`src/rtl/umips_lsu_pkg.sv`:
```
// Shared definitions for the umips load/store unit: access size encodings,
// controller state encoding and the alignment rule.
package umips_lsu_pkg;

  localparam logic [1:0] SZ_BYTE = 2'b00;
  localparam logic [1:0] SZ_HALF = 2'b01;
  localparam logic [1:0] SZ_WORD = 2'b10;

  typedef enum logic [1:0] {
    ST_IDLE = 2'b00,
    ST_REQ  = 2'b01,
    ST_DONE = 2'b10
  } lsu_state_e;

  // Encoding 2'b11 falls through to the word rule.
  function automatic logic is_misaligned(input logic [1:0] size, input logic [1:0] off);
    case (size)
      SZ_BYTE: is_misaligned = 1'b0;
      SZ_HALF: is_misaligned = off[0];
      default: is_misaligned = (off != 2'b00);
    endcase
  endfunction

endpackage

```
`src/rtl/umips_store_align.sv`:
```
// Big-endian store lane steering: places right-justified store data onto the
// byte lanes selected by size and address offset, unused lanes driven to zero.
module umips_store_align
  import umips_lsu_pkg::*;
(
  input  logic [1:0]  size,
  input  logic [1:0]  off,
  input  logic [31:0] wdata,
  output logic [3:0]  be,
  output logic [31:0] lane_data
);

  genvar gi;
  generate
    for (gi = 0; gi < 4; gi++) begin : g_lane
      // Lane gi carries bits [8gi+7:8gi], which is big-endian byte offset 3-gi.
      localparam logic [1:0] BOFF = 2'(3 - gi);
      logic       hit;
      logic [7:0] src;

      always_comb begin
        hit = 1'b0;
        src = 8'h00;
        case (size)
          SZ_BYTE: begin
            hit = (off == BOFF);
            src = wdata[7:0];
          end
          SZ_HALF: begin
            hit = (off[1] == BOFF[1]);
            src = (gi % 2 == 1) ? wdata[15:8] : wdata[7:0];
          end
          default: begin
            hit = 1'b1;
            src = wdata[8*gi +: 8];
          end
        endcase
      end

      assign be[gi]              = hit;
      assign lane_data[8*gi +: 8] = hit ? src : 8'h00;
    end
  endgenerate

endmodule

```
`src/rtl/umips_lsu.sv`:
```
// Memory-stage load/store unit: issues one bus request per access, stalls the
// pipeline until ack or timeout, and registers load controls for byte select.
module umips_lsu
  import umips_lsu_pkg::*;
#(
  parameter int TIMEOUT = 255
) (
  input  logic        clk,
  input  logic        rst,
  input  logic        mem_rd,
  input  logic        mem_wr,
  input  logic [1:0]  mem_size,
  input  logic        mem_sign,
  input  logic [31:0] mem_addr,
  input  logic [31:0] mem_wdata,
  output logic [31:0] d_addr,
  output logic        d_req,
  output logic        d_we,
  output logic [3:0]  d_be,
  output logic [31:0] d_wdata,
  input  logic        d_ack,
  input  logic [31:0] d_rdata,
  output logic        stall,
  output logic        addr_err,
  output logic        bus_err,
  output logic [31:0] ld_word,
  output logic [1:0]  ld_byte_n,
  output logic        ld_sign_sel,
  output logic        ld_byte_sel,
  output logic        ld_word_sel
);

  localparam int TW = (TIMEOUT < 2) ? 1 : $clog2(TIMEOUT + 1);
  localparam logic [TW-1:0] TO_LAST = TW'(TIMEOUT - 1);

  lsu_state_e    state_reg;
  logic [1:0]    size_reg;
  logic          sign_reg;
  logic [1:0]    off_reg;
  logic [TW-1:0] timer_reg;

  logic [3:0]    be_algn;
  logic [31:0]   wd_algn;
  logic          access;
  logic          misal;
  logic          access_ok;

  umips_store_align u_align (
    .size      (mem_size),
    .off       (mem_addr[1:0]),
    .wdata     (mem_wdata),
    .be        (be_algn),
    .lane_data (wd_algn)
  );

  assign access    = mem_rd | mem_wr;
  assign misal     = is_misaligned(mem_size, mem_addr[1:0]);
  assign access_ok = (state_reg == ST_IDLE) && access && !misal;
  assign addr_err  = (state_reg == ST_IDLE) && access && misal;
  assign stall     = access_ok || (state_reg == ST_REQ);

  always_ff @(posedge clk or posedge rst) begin
    if (rst) begin
      state_reg   <= ST_IDLE;
      d_addr      <= 32'h0;
      d_req       <= 1'b0;
      d_we        <= 1'b0;
      d_be        <= 4'h0;
      d_wdata     <= 32'h0;
      bus_err     <= 1'b0;
      ld_word     <= 32'h0;
      ld_byte_n   <= 2'b00;
      ld_sign_sel <= 1'b0;
      ld_byte_sel <= 1'b0;
      ld_word_sel <= 1'b0;
      size_reg    <= SZ_BYTE;
      sign_reg    <= 1'b0;
      off_reg     <= 2'b00;
      timer_reg   <= '0;
    end else begin
      bus_err <= 1'b0;
      case (state_reg)
        ST_IDLE: begin
          if (access_ok) begin
            d_addr    <= {mem_addr[31:2], 2'b00};
            d_be      <= be_algn;
            d_wdata   <= wd_algn;
            d_we      <= mem_wr;
            d_req     <= 1'b1;
            size_reg  <= mem_size;
            sign_reg  <= mem_sign;
            off_reg   <= mem_addr[1:0];
            timer_reg <= '0;
            state_reg <= ST_REQ;
          end
        end
        ST_REQ: begin
          if (d_ack) begin
            d_req     <= 1'b0;
            d_we      <= 1'b0;
            state_reg <= ST_DONE;
            if (!d_we) begin
              ld_word     <= d_rdata;
              ld_sign_sel <= sign_reg;
              case (size_reg)
                SZ_BYTE: begin
                  ld_byte_n   <= off_reg;
                  ld_byte_sel <= 1'b0;
                  ld_word_sel <= 1'b1;
                end
                SZ_HALF: begin
                  ld_byte_n   <= {1'b0, off_reg[1]};
                  ld_byte_sel <= 1'b1;
                  ld_word_sel <= 1'b1;
                end
                default: begin
                  ld_byte_n   <= 2'b00;
                  ld_byte_sel <= 1'b0;
                  ld_word_sel <= 1'b0;
                end
              endcase
            end
          end else if ((TIMEOUT != 0) && (timer_reg == TO_LAST)) begin
            // Abort: the load controls keep the last completed load.
            d_req     <= 1'b0;
            d_we      <= 1'b0;
            bus_err   <= 1'b1;
            state_reg <= ST_DONE;
          end else begin
            timer_reg <= timer_reg + 1'b1;
          end
        end
        ST_DONE: begin
          state_reg <= ST_IDLE;
        end
        default: begin
          state_reg <= ST_IDLE;
        end
      endcase
    end
  end

endmodule

```
`config.mk`:
```
export PLATFORM = asap7
export DESIGN_NAME = umips_lsu
export DESIGN_NICKNAME = d
export VERILOG_FILES = /design/src/rtl/umips_lsu_pkg.sv /design/src/rtl/umips_store_align.sv /design/src/rtl/umips_lsu.sv
export SDC_FILE = /design/constraint.sdc
export NUM_CORES = 1
export LEC_CHECK = 0
export ABC_CLOCK_PERIOD_IN_PS = 630
export BUFFER_PORTS_ARGS = -buffer_cell BUFx2_ASAP7_75t_R
export CAP_MARGIN = 20
export CORE_AREA = 2 2 16.6 16.8
export CORNER = BC
export DETAILED_ROUTE_END_ITERATION = 8
export DIE_AREA = 0 0 18.6 18.8
export GPL_TIMING_DRIVEN = 0
export MAX_ROUTING_LAYER = M5
export PLACE_DENSITY = 0.66
export SLEW_MARGIN = 10
export SYNTH_ARGS = -nofsm -noshare
export SYNTH_HDL_FRONTEND = slang
export SYNTH_SLANG_ARGS = --single-unit
export TNS_END_PERCENT = 50
```
`constraint.sdc`:
```
# times in ps, capacitances in fF
create_clock -name clk -period 630 [get_ports clk]
set_clock_uncertainty 15 [all_clocks]
set_input_delay 126 -clock clk [delete_from_list [all_inputs] [get_ports clk]]
set_output_delay 126 -clock clk [all_outputs]
set_load 1 [all_outputs]
```
---- Word-level counts from Yosys, hierarchy flattened ----
Cells that the tools add are included.
storage, ports and cells
  flip-flop bits (word level) ............. 121
  input bits .............................. 104
  output and inout bits ................... 110
cells by class
  add/subtract/negate cells ............... 1
  eq/ne operators ......................... 11
  muxes and demuxes ....................... 32
  bitwise logic cells ..................... 3
  reduce and logical (&&, ||, !) cells .... 18
operators with widths
  operator               count
  $mux W8                9
  $pmux W8 S2            2
  $pmux W1 S2            7
  $mux W1                9
  $add A8 B1 Y8 const B  1
  $eq A2 B1 Y1 const B   4
  $eq A8 B8 Y1 const B   1
  $logic_not A2 Y1       4
  $pmux W2 S2            2
  $mux W2                3
  $ne A2 B2 Y1 const B   3
  $reduce_and A3 Y1      2
  $eq A2 B2 Y1 const B   2
  $reduce_and A2 Y1      2
  $reduce_and A4 Y1      1
  $reduce_bool A2 Y1     2
  $reduce_or A2 Y1       2
  $logic_and A1 B1 Y1    3
  $ne A3 B2 Y1 const B   1
  $not A1 Y1             2
  $logic_not A1 Y1       1
  $logic_or A1 B1 Y1     1
  $or A1 B1 Y1           1

---- Logic depth before layout (Yosys ltp) ----
Gate-level depths: netlist (run 1).
  depth after elaboration ................. 6
  mapped depth ............................ 7
  depth with buffers taken out ............ 4

---- By module ----
Synthesis (run 1) repeated with hierarchy kept, for this count alone.
unflattened totals
  cells, all modules ...................... 643
  area, all modules ....................... 88.909 µm²
modules (own cells, without submodules)
  module             instances  cells an instance  area each (µm²)  sequential area each (µm²)
  umips_lsu          1          537                78.776           45.869
  umips_store_align  1          106                10.133           0.000

---- Least setup slack after synthesis (run 1) ----
No wires, ideal clock.
  path type ............................... input port to output port
  start ................................... in mem_addr[0]
  end ..................................... out stall
  arrival time ............................ 218.7 ps
  data required time ...................... 489.0 ps
  setup slack ............................. 270.3 ps
  cell stages on the path ................. 5
  cells stage by stage .................... BUFx2 > NOR2x1 > OA21x2 > BUFx3 > AO21x1
on the way
  word-level cells in the longest chain between the ends .. 5
ends and longest elaborated chain
  element                RTL line             RTL
  start, declared        umips_lsu.sv:14      input logic [31:0] mem_addr,
  $reduce_bool A2 Y1     umips_lsu_pkg.sv:20  default: is_misaligned = (off != 2'b00);
  $pmux W1 S2 *          umips_lsu_pkg.sv:17  case (size)
  $logic_not A1 Y1 *     umips_lsu.sv:58      assign access_ok = (state_reg == ST_IDLE) && access && !misal;
  $logic_and A1 B1 Y1 *  umips_lsu.sv:58
  $logic_or A1 B1 Y1 *   umips_lsu.sv:60      assign stall = access_ok || (state_reg == ST_REQ);
  end, declared          umips_lsu.sv:23      output logic stall,
Mark *: on every way between the ends. The rest lies on a longest branch, timed or not.

---- Final worst setup path (run 1) ----
  start ................................... in mem_wr
  end ..................................... out stall
on the way
  word-level cells in the longest chain between the ends .. 4
ends and longest elaborated chain
  element                            RTL line         RTL
  start, declared                    umips_lsu.sv:11  input logic mem_wr,
  $or A1 B1 Y1                       umips_lsu.sv:56  assign access = mem_rd | mem_wr;
  $logic_and A1 B1 Y1 (2 in series)  umips_lsu.sv:58
  $logic_or A1 B1 Y1                 umips_lsu.sv:60
No other way between the ends.

==> results of run 1 <==
-- final cells by class --
type,instances,area (µm²)
fill,1199,98.2
sequential,121,45.9
tie,123,5.38
timing repair buffer,211,15.9
tap,108,3.15
clock buffer,26,4.77
clock inverter,5,0.379
multi-input combinational,285,29.6
buffer,34,2.73
inverter,133,5.85
-- through the flow --
stage,total power (µW),std cells,hold WS [ps]
2_1_floorplan,806,696,22.1
5_1_grt,1360,1046,24.2
3_3_place_gp,993,1013,23.2
3_5_place_dp,995,1015,23.4
4_1_cts,1320,1046,23.7
6_report,1310,1046,23.5
-- cells by family after synthesis --
group | count (synthesis)
buffers and inverters | 167
AOI/OAI and AO/OA | 164
DFF | 121
and+or+nand+nor | 115
xor gates and xnor gates | 6
other | 2
-- synth_stat cells (3+ instances only) --
cell / number
AND4x1: 4
AO22x1: 17
INVx1: 133
BUFx2: 29
OR2x2: 66
NOR2x1: 5
AO21x1: 22
OA211x2: 14
OAI21x1: 5
BUFx6f: 3
NAND2x1: 17
XOR2x2: 6
OR5x1: 4
OR4x1: 3
AND2x2: 4
OAI22x1: 8
AO222x2: 8
OA21x2: 87
AND3x1: 8
DFFASRHQNx1: 121
-- power by group through the flow --
stage / sequential, µW / clock [µW] / combinational, µW
5_1_grt: 493 / 342 / 525
4_1_cts: 489 / 332 / 503
6_report: 488 / 329 / 494
3_3_place_gp: 496 / 0 / 496
3_5_place_dp: 494 / 0 / 500
2_1_floorplan: 492 / 0 / 314
-- placed cells by master (no fill, tap or decap), types with 2 or more instances in the layout --
cell,instances
AND2x2,4
AND3x1,8
AND4x1,4
AO21x1,22
AO222x2,8
AO22x1,17
BUFx10,16
BUFx12,4
BUFx16f,2
BUFx2,242
BUFx3,2
BUFx6f,3
DFFASRHQNx1,121
INVx1,132
INVx3,5
NAND2x1,17
NOR2x1,5
NOR3x1,2
OA211x2,14
OA21x2,87
OAI21x1,5
OAI22x1,8
OR2x2,66
OR3x1,2
OR4x1,3
OR5x1,4
TIEHIx1,121
TIELOx1,2
XOR2x2,6
-- critical path, cell delays in order --
cell,delay [ps]
BUFx2,12
OA211x2,24
BUFx6f,16
OA21x2,14
BUFx3,19
AO21x1,18
BUFx2,14
-- layer usage --
metal	vias to the layer above	share of wire, %
M1	2414	-
M2	3522	38
M3	427	42
M4	124	13
M5	0	6.5
M6	0	0
M7	-	0
-- worst max-delay path by stage --
stage	slack, ps	cells past startpoint	to
2_1_floorplan	265	1	bus_err
3_3_place_gp	187	2	d_wdata[26]
3_5_place_dp	244	7	stall
4_1_cts	244	7	stall
5_1_grt	241	7	stall
6_report	244	7	stall
==> impl_metrics.env, run 1 <==
export IMPL_status="completed"
export IMPL_setup_viol=0
export IMPL_dp_hpwl_mm=1.79
export IMPL_syn_inst=575
export IMPL_initial_core_util_pct=39.7
export IMPL_nets=1030
export IMPL_cts_tree="built"
export IMPL_place_area_um2=108
export IMPL_clk_pin_slew_ps=11
export IMPL_busiest_layer="M2"
export IMPL_ys_ff_latch=121
export IMPL_synth_xor_area_share_pct=1.14
export IMPL_drive_gt1_share_pct=49.3
export IMPL_cts_buffers=17
export IMPL_wl_m2_um=844
export IMPL_ios=214
export IMPL_grt_util_m2_pct=17.1
export IMPL_drv_cap=0
export IMPL_drtPass1Iterations=4
export IMPL_cts_hold_fix_buffers=0
export IMPL_slew_headroom_pct=71.7
export IMPL_core_um2=212
export IMPL_synth_area_leaders="DFFASRHQNx1 (55%), OA21x2 (11%), INVx1 (6.9%), OR2x2 (6.9%), AO22x1 (2.7%)"
export IMPL_areaGrowthSynthToFinish_pct=35.1
export IMPL_gp_congestion=0.612
export IMPL_pwr_share_comb_pct=37.7
export IMPL_drt_total_wl_mm=2.25
export IMPL_grtUsagem3_pct=13.6
export IMPL_n_antenna_cell=0
export IMPL_fin_crit_sh_pct=61.3
export IMPL_use_m4_pct=4.51
export IMPL_synth_flop_cell="DFFASRHQNx1"
export IMPL_synth_fa_ha_area_share_pct=0
export IMPL_dieWidth_um=18.6
export IMPL_drc=0
export IMPL_powerDensity_nw_per_um2=11500
export IMPL_slew_viol_final=0
export IMPL_arrival_ps=245
export IMPL_clock_sinks=121
export IMPL_vias_per_cell=6.20
export IMPL_power_share_sequential_pct=37.2
export IMPL_synth_warnings=1
export IMPL_post_cts_resize_count=0
export IMPL_leakage_uw=0.0555
export IMPL_rows=54
export IMPL_worst_r2r_endpoint="d_addr[16]"
export IMPL_grt_pass1_wl_mm=3.36
export IMPL_ys_seq_area_share_pct=54.6
export IMPL_pwr_share_clk_pct=25.1
export IMPL_avgRoutedWirePerCell_um=2.15
export IMPL_finalWorstSetupSlack_ps=244
export IMPL_drt_iter0_markers=159
export IMPL_grt_max_degree=55
export IMPL_ant_nets=0
export IMPL_crit_type="in -> out"
export IMPL_cts_setup_buffers=0
export IMPL_rr_worst_depth=7
export IMPL_p_sw_uw=392
export IMPL_synth_simple_area_share_pct=12.4
export IMPL_min_from="d_req"
export IMPL_startpoint="mem_wr"
export IMPL_vias=6487
export IMPL_hold_end="d_req"
export IMPL_end_kind="output pin"
export IMPL_ys_types=28
export IMPL_swShare_pct=29.9
export IMPL_async_flop_share_pct=100
export IMPL_finalHoldViolCount=0
export IMPL_ff2ff_setup_slack_ps=410
export IMPL_intPower_uw=919
export IMPL_insertion_delay_ps=61
export IMPL_cts_buffer_depth=2
export IMPL_die_h_um=18.8
export IMPL_rsz0062_at_grt="no"
export IMPL_syn_area_um2=84.1
export IMPL_synth_comb_area_leader="compound AO/OA/AOI/OAI gates"
export IMPL_cts_max_level=4
export IMPL_grt_usage_pct=10.0
export IMPL_yosysTopAreaCell="DFFASRHQNx1"
export IMPL_synth_top_area_share_pct=54.6
export IMPL_peakVddDrop_v=0.00272
export IMPL_fin_tns_setup_ps=0
export IMPL_reg_top3="d_wdata: 32 flops, ld_word: 32 flops, d_addr: 30 flops"
export IMPL_grt_pass1_vias=5953
export IMPL_syn_avg_cell_area_um2=0.146
export IMPL_io_buffers=209
export IMPL_tightest_slew_ps=90.7
export IMPL_final_util_pct=53.6
export IMPL_synth_compound_area_share_pct=21.6
export IMPL_rr_startpoint="state_reg[0]"
export IMPL_crit_fanout=10
export IMPL_max_freq_mhz=2590
export IMPL_route_m4_wl_um=303
export IMPL_route_m3_wl_um=955
export IMPL_min_path_cells=1
export IMPL_die_area_um2=350
export IMPL_worstSetupStartpointType="primary input"
export IMPL_clock_root_buffer="BUFx4"
export IMPL_dp_slack_ps=244
export IMPL_design_area_um2=114
export IMPL_cp_required_ps=489
export IMPL_layout_min_cycle_time_ps=386
export IMPL_hold_class="reg -> reg"
export IMPL_grt_overflow=0
No activity file was read; power rests on OpenSTA's default activity.
==> run 2, diff against run 1 <==
Settings changed: ABC_CLOCK_PERIOD_IN_PS 630 to 346, PLACE_DENSITY 0.66 to 0.68.
Clock period 630 ps to 346 ps, I/O delays scaled along.
==> impl_metrics.env, run 2 (synthesized netlist as in run 1, its figures left out) <==
export IMPL_nets=1030
export IMPL_io_buffers=209
export IMPL_drtPass1Iterations=4
export IMPL_drt_total_wl_mm=2.20
export IMPL_cts_buffers=17
export IMPL_arrival_ps=233
export IMPL_drive_gt1_share_pct=49.3
export IMPL_grt_usage_pct=9.91
export IMPL_leakage_uw=0.0559
export IMPL_gp_congestion=0.601
export IMPL_end_kind="output pin"
export IMPL_hold_worst_slack_ps=5.23
export IMPL_grt_pass1_wl_mm=3.30
export IMPL_core_um2=212
export IMPL_finalWorstSetupSlack_ps=28.4
export IMPL_cts_tree="built"
export IMPL_setup_viol=0
export IMPL_fin_crit_sh_pct=91.8
export IMPL_cp_required_ps=262
export IMPL_ant_nets=0
export IMPL_slew_headroom_pct=68.2
export IMPL_grt_overflow=0
export IMPL_cts_max_level=4
export IMPL_grt_max_degree=52
export IMPL_die_h_um=18.8
export IMPL_drt_iter0_markers=120
export IMPL_cts_buffer_depth=2
export IMPL_post_cts_resize_count=0
export IMPL_powerDensity_nw_per_um2=21200
export IMPL_layout_min_cycle_time_ps=318
export IMPL_finalHoldViolCount=0
export IMPL_clk_pin_slew_ps=11
export IMPL_hold_class="in -> async"
export IMPL_grt_pass1_vias=5856
export IMPL_drv_cap=0
export IMPL_avgRoutedWirePerCell_um=2.10
export IMPL_insertion_delay_ps=60
export IMPL_crit_fanout=10
export IMPL_dp_slack_ps=72.2
export IMPL_rows=54
export IMPL_rsz0062_at_grt="no"
export IMPL_die_area_um2=350
export IMPL_dp_hpwl_mm=1.75
export IMPL_reg_top3="d_wdata: 32 flops, ld_word: 32 flops, d_addr: 30 flops"
export IMPL_crit_type="reg -> out"
export IMPL_peakVddDrop_v=0.00523
export IMPL_status="completed"
export IMPL_layout_common_cells="BUFx2 (239), INVx1 (132), DFFASRHQNx1 (121), TIEHIx1 (121), OA21x2 (87)"
export IMPL_n_antenna_cell=0
export IMPL_clock_sinks=121
export IMPL_drc=0
export IMPL_worstSetupStartpointType="flip-flop"
export IMPL_vias=6387
export IMPL_vias_per_cell=6.10
export IMPL_ios=214
export IMPL_areaGrowthSynthToFinish_pct=35.6
export IMPL_tightest_slew_ps=102
export IMPL_cts_setup_buffers=0
export IMPL_initial_core_util_pct=39.7
export IMPL_mostFrequentLayoutCell="BUFx2"
export IMPL_clock_root_buffer="BUFx4"
export IMPL_cts_hold_fix_buffers=0
export IMPL_dieWidth_um=18.6
export IMPL_slew_viol_final=0
export IMPL_max_freq_mhz=3150
[run 2: power by group]
| part | internal (µW) | switching [µW] | total (µW) |
|---|---|---|---|
| clock network | 410 | 228 | 638 |
| logic | 483 | 412 | 896 |
| registers | 805 | 82.0 | 887 |
| total | 1700 | 722 | 2420 |
[run 2: final cells by class]
class / instances / area, µm²
tie: 123 / 5.38
clock buffer: 25 / 4.96
timing repair buffer: 211 / 15.9
fill: 1179 / 97.8
tap: 108 / 3.15
buffer: 34 / 2.73
clock inverter: 7 / 0.598
sequential: 121 / 45.9
multi-input combinational: 285 / 29.6
inverter: 133 / 5.85
[run 2: metrics by stage]
stage	setup TNS [ps]	std cells	utilization [%]	area (µm²)	power, µW
6_report	0	1047	53.8	114	2420
5_1_grt	0	1047	53.8	114	2510
4_1_cts	0	1047	53.8	114	2440
3_5_place_dp	0	1015	51.2	108	1810
3_3_place_gp	-4068	1013	50.9	108	1800
2_1_floorplan	0	696	-	89.4	1470
[run 2: per-layer routing]
layer  wire length (µm)  GRT usage, %  vias to the layer above  share of wire, %
M2                  832          16.9                     3456                38
M3                  904          13.2                      408                41
M5                  138          3.00                        0               6.3
M7                    0             -                        -                 0
M1                    -             -                     2415                 -
M6                    0             -                        0                 0
M4                  319          4.81                      108                15
[run 2: critical path: stages (launching register included)]
cell and delay, ps:
DFFASRHQNx1 42, BUFx6f 18, OA211x2 30, BUFx6f 16
OA21x2 14, BUFx3 19, AO21x1 18, BUFx2 14
[run 2: path summary, 6_finish.rpt]
path,start,to,slack (ps),cells after the start
worst max register to register,state_reg[0],d_addr[18],126,7
worst min-delay path,rst,d_addr[29],5,2
max in group asynchronous,rst,d_wdata[17],241,3
worst max-delay path,state_reg[0],stall,28,7
min in group clk,mem_wdata[4],d_wdata[4],8,2
worst min register to register,d_req,d_req,24,1
==> run 3, diff against run 2 <==
Settings changed: ABC_CLOCK_PERIOD_IN_PS 346 to 280.
Clock period 346 ps to 280 ps, I/O delays scaled along.
==> impl_metrics.env, run 3 (synthesized netlist as in run 1, its figures left out) <==
export IMPL_die_h_um=18.8
export IMPL_reg_top3="d_wdata: 32 flops, ld_word: 32 flops, d_addr: 30 flops"
export IMPL_drt_iter0_markers=101
export IMPL_drtPass1Iterations=4
export IMPL_core_um2=212
export IMPL_worstSetupStartpointType="flip-flop"
export IMPL_finalHoldViolCount=0
export IMPL_drt_total_wl_mm=2.21
export IMPL_dieWidth_um=18.6
export IMPL_io_buffers=209
export IMPL_peakVddDrop_v=0.00627
export IMPL_startpoint="state_reg[0]"
export IMPL_fin_tns_setup_ps=0
export IMPL_rr_startpoint="state_reg[0]"
export IMPL_cts_buffers=17
export IMPL_end_kind="output pin"
export IMPL_areaGrowthSynthToFinish_pct=37.6
export IMPL_slew_viol_final=0
export IMPL_dpl_cell_count=1015
export IMPL_ios=214
export IMPL_leakage_uw=0.0569
export IMPL_cts_buffer_depth=2
export IMPL_critical_path_endpoint="stall"
export IMPL_worst_r2r_endpoint="d_wdata[16]"
export IMPL_drv_cap=0
export IMPL_dp_hpwl_mm=1.74
export IMPL_avgRoutedWirePerCell_um=2.06
export IMPL_ff2ff_setup_slack_ps=52
export IMPL_place_area_um2=108
export IMPL_cts_tree="built"
export IMPL_nets=1056
export IMPL_clock_sinks=121
export IMPL_rows=54
export IMPL_grt_overflow=0
export IMPL_n_antenna_cell=0
export IMPL_vias_per_cell=6.06
export IMPL_gp_congestion=0.590
export IMPL_fin_crit_sh_pct=97.3
export IMPL_hold_worst_slack_ps=1.96
export IMPL_insertion_delay_ps=61
export IMPL_crit_fanout=7
export IMPL_cts_max_level=4
export IMPL_clk_pin_slew_ps=11
export IMPL_grt_usage_pct=9.86
export IMPL_rr_worst_depth=7
export IMPL_grt_pass1_vias=5821
export IMPL_die_area_um2=350
export IMPL_max_freq_mhz=3670
export IMPL_clock_root_buffer="BUFx4"
export IMPL_initial_core_util_pct=39.7
export IMPL_setup_viol=0
export IMPL_hold_class="in -> async"
export IMPL_layoutNonFillerInstCount=1073
export IMPL_status="completed"
export IMPL_ant_nets=0
export IMPL_mostFrequentLayoutCell="BUFx2"
export IMPL_crit_type="reg -> out"
export IMPL_slew_headroom_pct=63.1
export IMPL_arrival_ps=202
export IMPL_drc=0
export IMPL_cp_required_ps=209
export IMPL_design_area_um2=116
export IMPL_tightest_slew_ps=118
export IMPL_grt_pass1_wl_mm=3.29
export IMPL_drive_gt1_share_pct=50.7
export IMPL_layout_common_cells="BUFx2 (263), INVx1 (132), DFFASRHQNx1 (121), TIEHIx1 (121), OA21x2 (87)"
export IMPL_powerDensity_nw_per_um2=25800
export IMPL_grt_max_degree=50
export IMPL_layout_min_cycle_time_ps=273
export IMPL_vias=6506
export IMPL_power_total_uw=2980
[run 3: changes by cell type in the layout (fill, tap and decap cells not counted)]
cell	delta
INVx4	-2
BUFx6f	-1
BUFx12	-1
BUFx3	+3
BUFx2	+24
INVx3	+2
INVx5	+1
[run 3: critical path, cell delays in order, from the launching register on]
cell         delay [ps]
DFFASRHQNx1          42
BUFx6f               15
OA211x2              33
OA21x2               19
AO21x1               16
BUFx2                14
[run 3: power breakdown]
group | internal [µW] | switching (µW) | leakage [µW]
logic | 604 | 515 | 0.0379
clock network | 484 | 283 | 0.00496
registers | 995 | 100 | 0.0141
[run 3: cell type report]
type                            count  area, µm²
Inverter                          133       5.85
Sequential cell                   121       45.9
Tap cell                          108       3.15
Buffer                             32       2.49
Clock buffer                       24       4.72
Multi-Input combinational cell    285       29.6
Timing Repair Buffer              239       18.0
Tie cell                          123       5.38
Clock inverter                      8      0.671
Fill cell                        1164       96.1
[run 3: layer usage]
| metal | part of all wire [%] | wire, µm | vias to the layer above | global-route usage [%] |
|---|---|---|---|---|
| M1 | - | - | 2467 | - |
| M2 | 39 | 859 | 3516 | 17.0 |
| M3 | 42 | 931 | 404 | 13.3 |
| M4 | 12 | 273 | 119 | 4.13 |
| M5 | 6.6 | 147 | 0 | 3.15 |
| M6 | 0 | 0 | 0 | - |
| M7 | 0 | 0 | - | - |
[run 3: worst min path at each step]
stage                        startpoint           to  depth (start not counted)
after floorplan                   d_req        d_req                          1
after global placement            d_req        d_req                          1
after detailed placement          d_req        d_req                          1
after CTS                 mem_wdata[24]  d_wdata[24]                          4
after global routing      mem_wdata[29]  d_wdata[29]                          4
final                               rst   d_addr[20]                          3
[run 3: timing repair]
action	CTS	global route
hold endpoints to repair	45	5
pin swaps	0	1
hold buffers	19	5
setup buffers	3	1
resized for setup	0	0
setup endpoints to repair	1	1
[run 3: metrics by stage]
step,utilization (%),setup slack [ps]
2_1_floorplan,-,60.3
6_report,54.6,7.42
3_3_place_gp,50.9,33.5
4_1_cts,54.4,1.54
5_1_grt,54.6,-0.233
3_5_place_dp,51.2,33.4
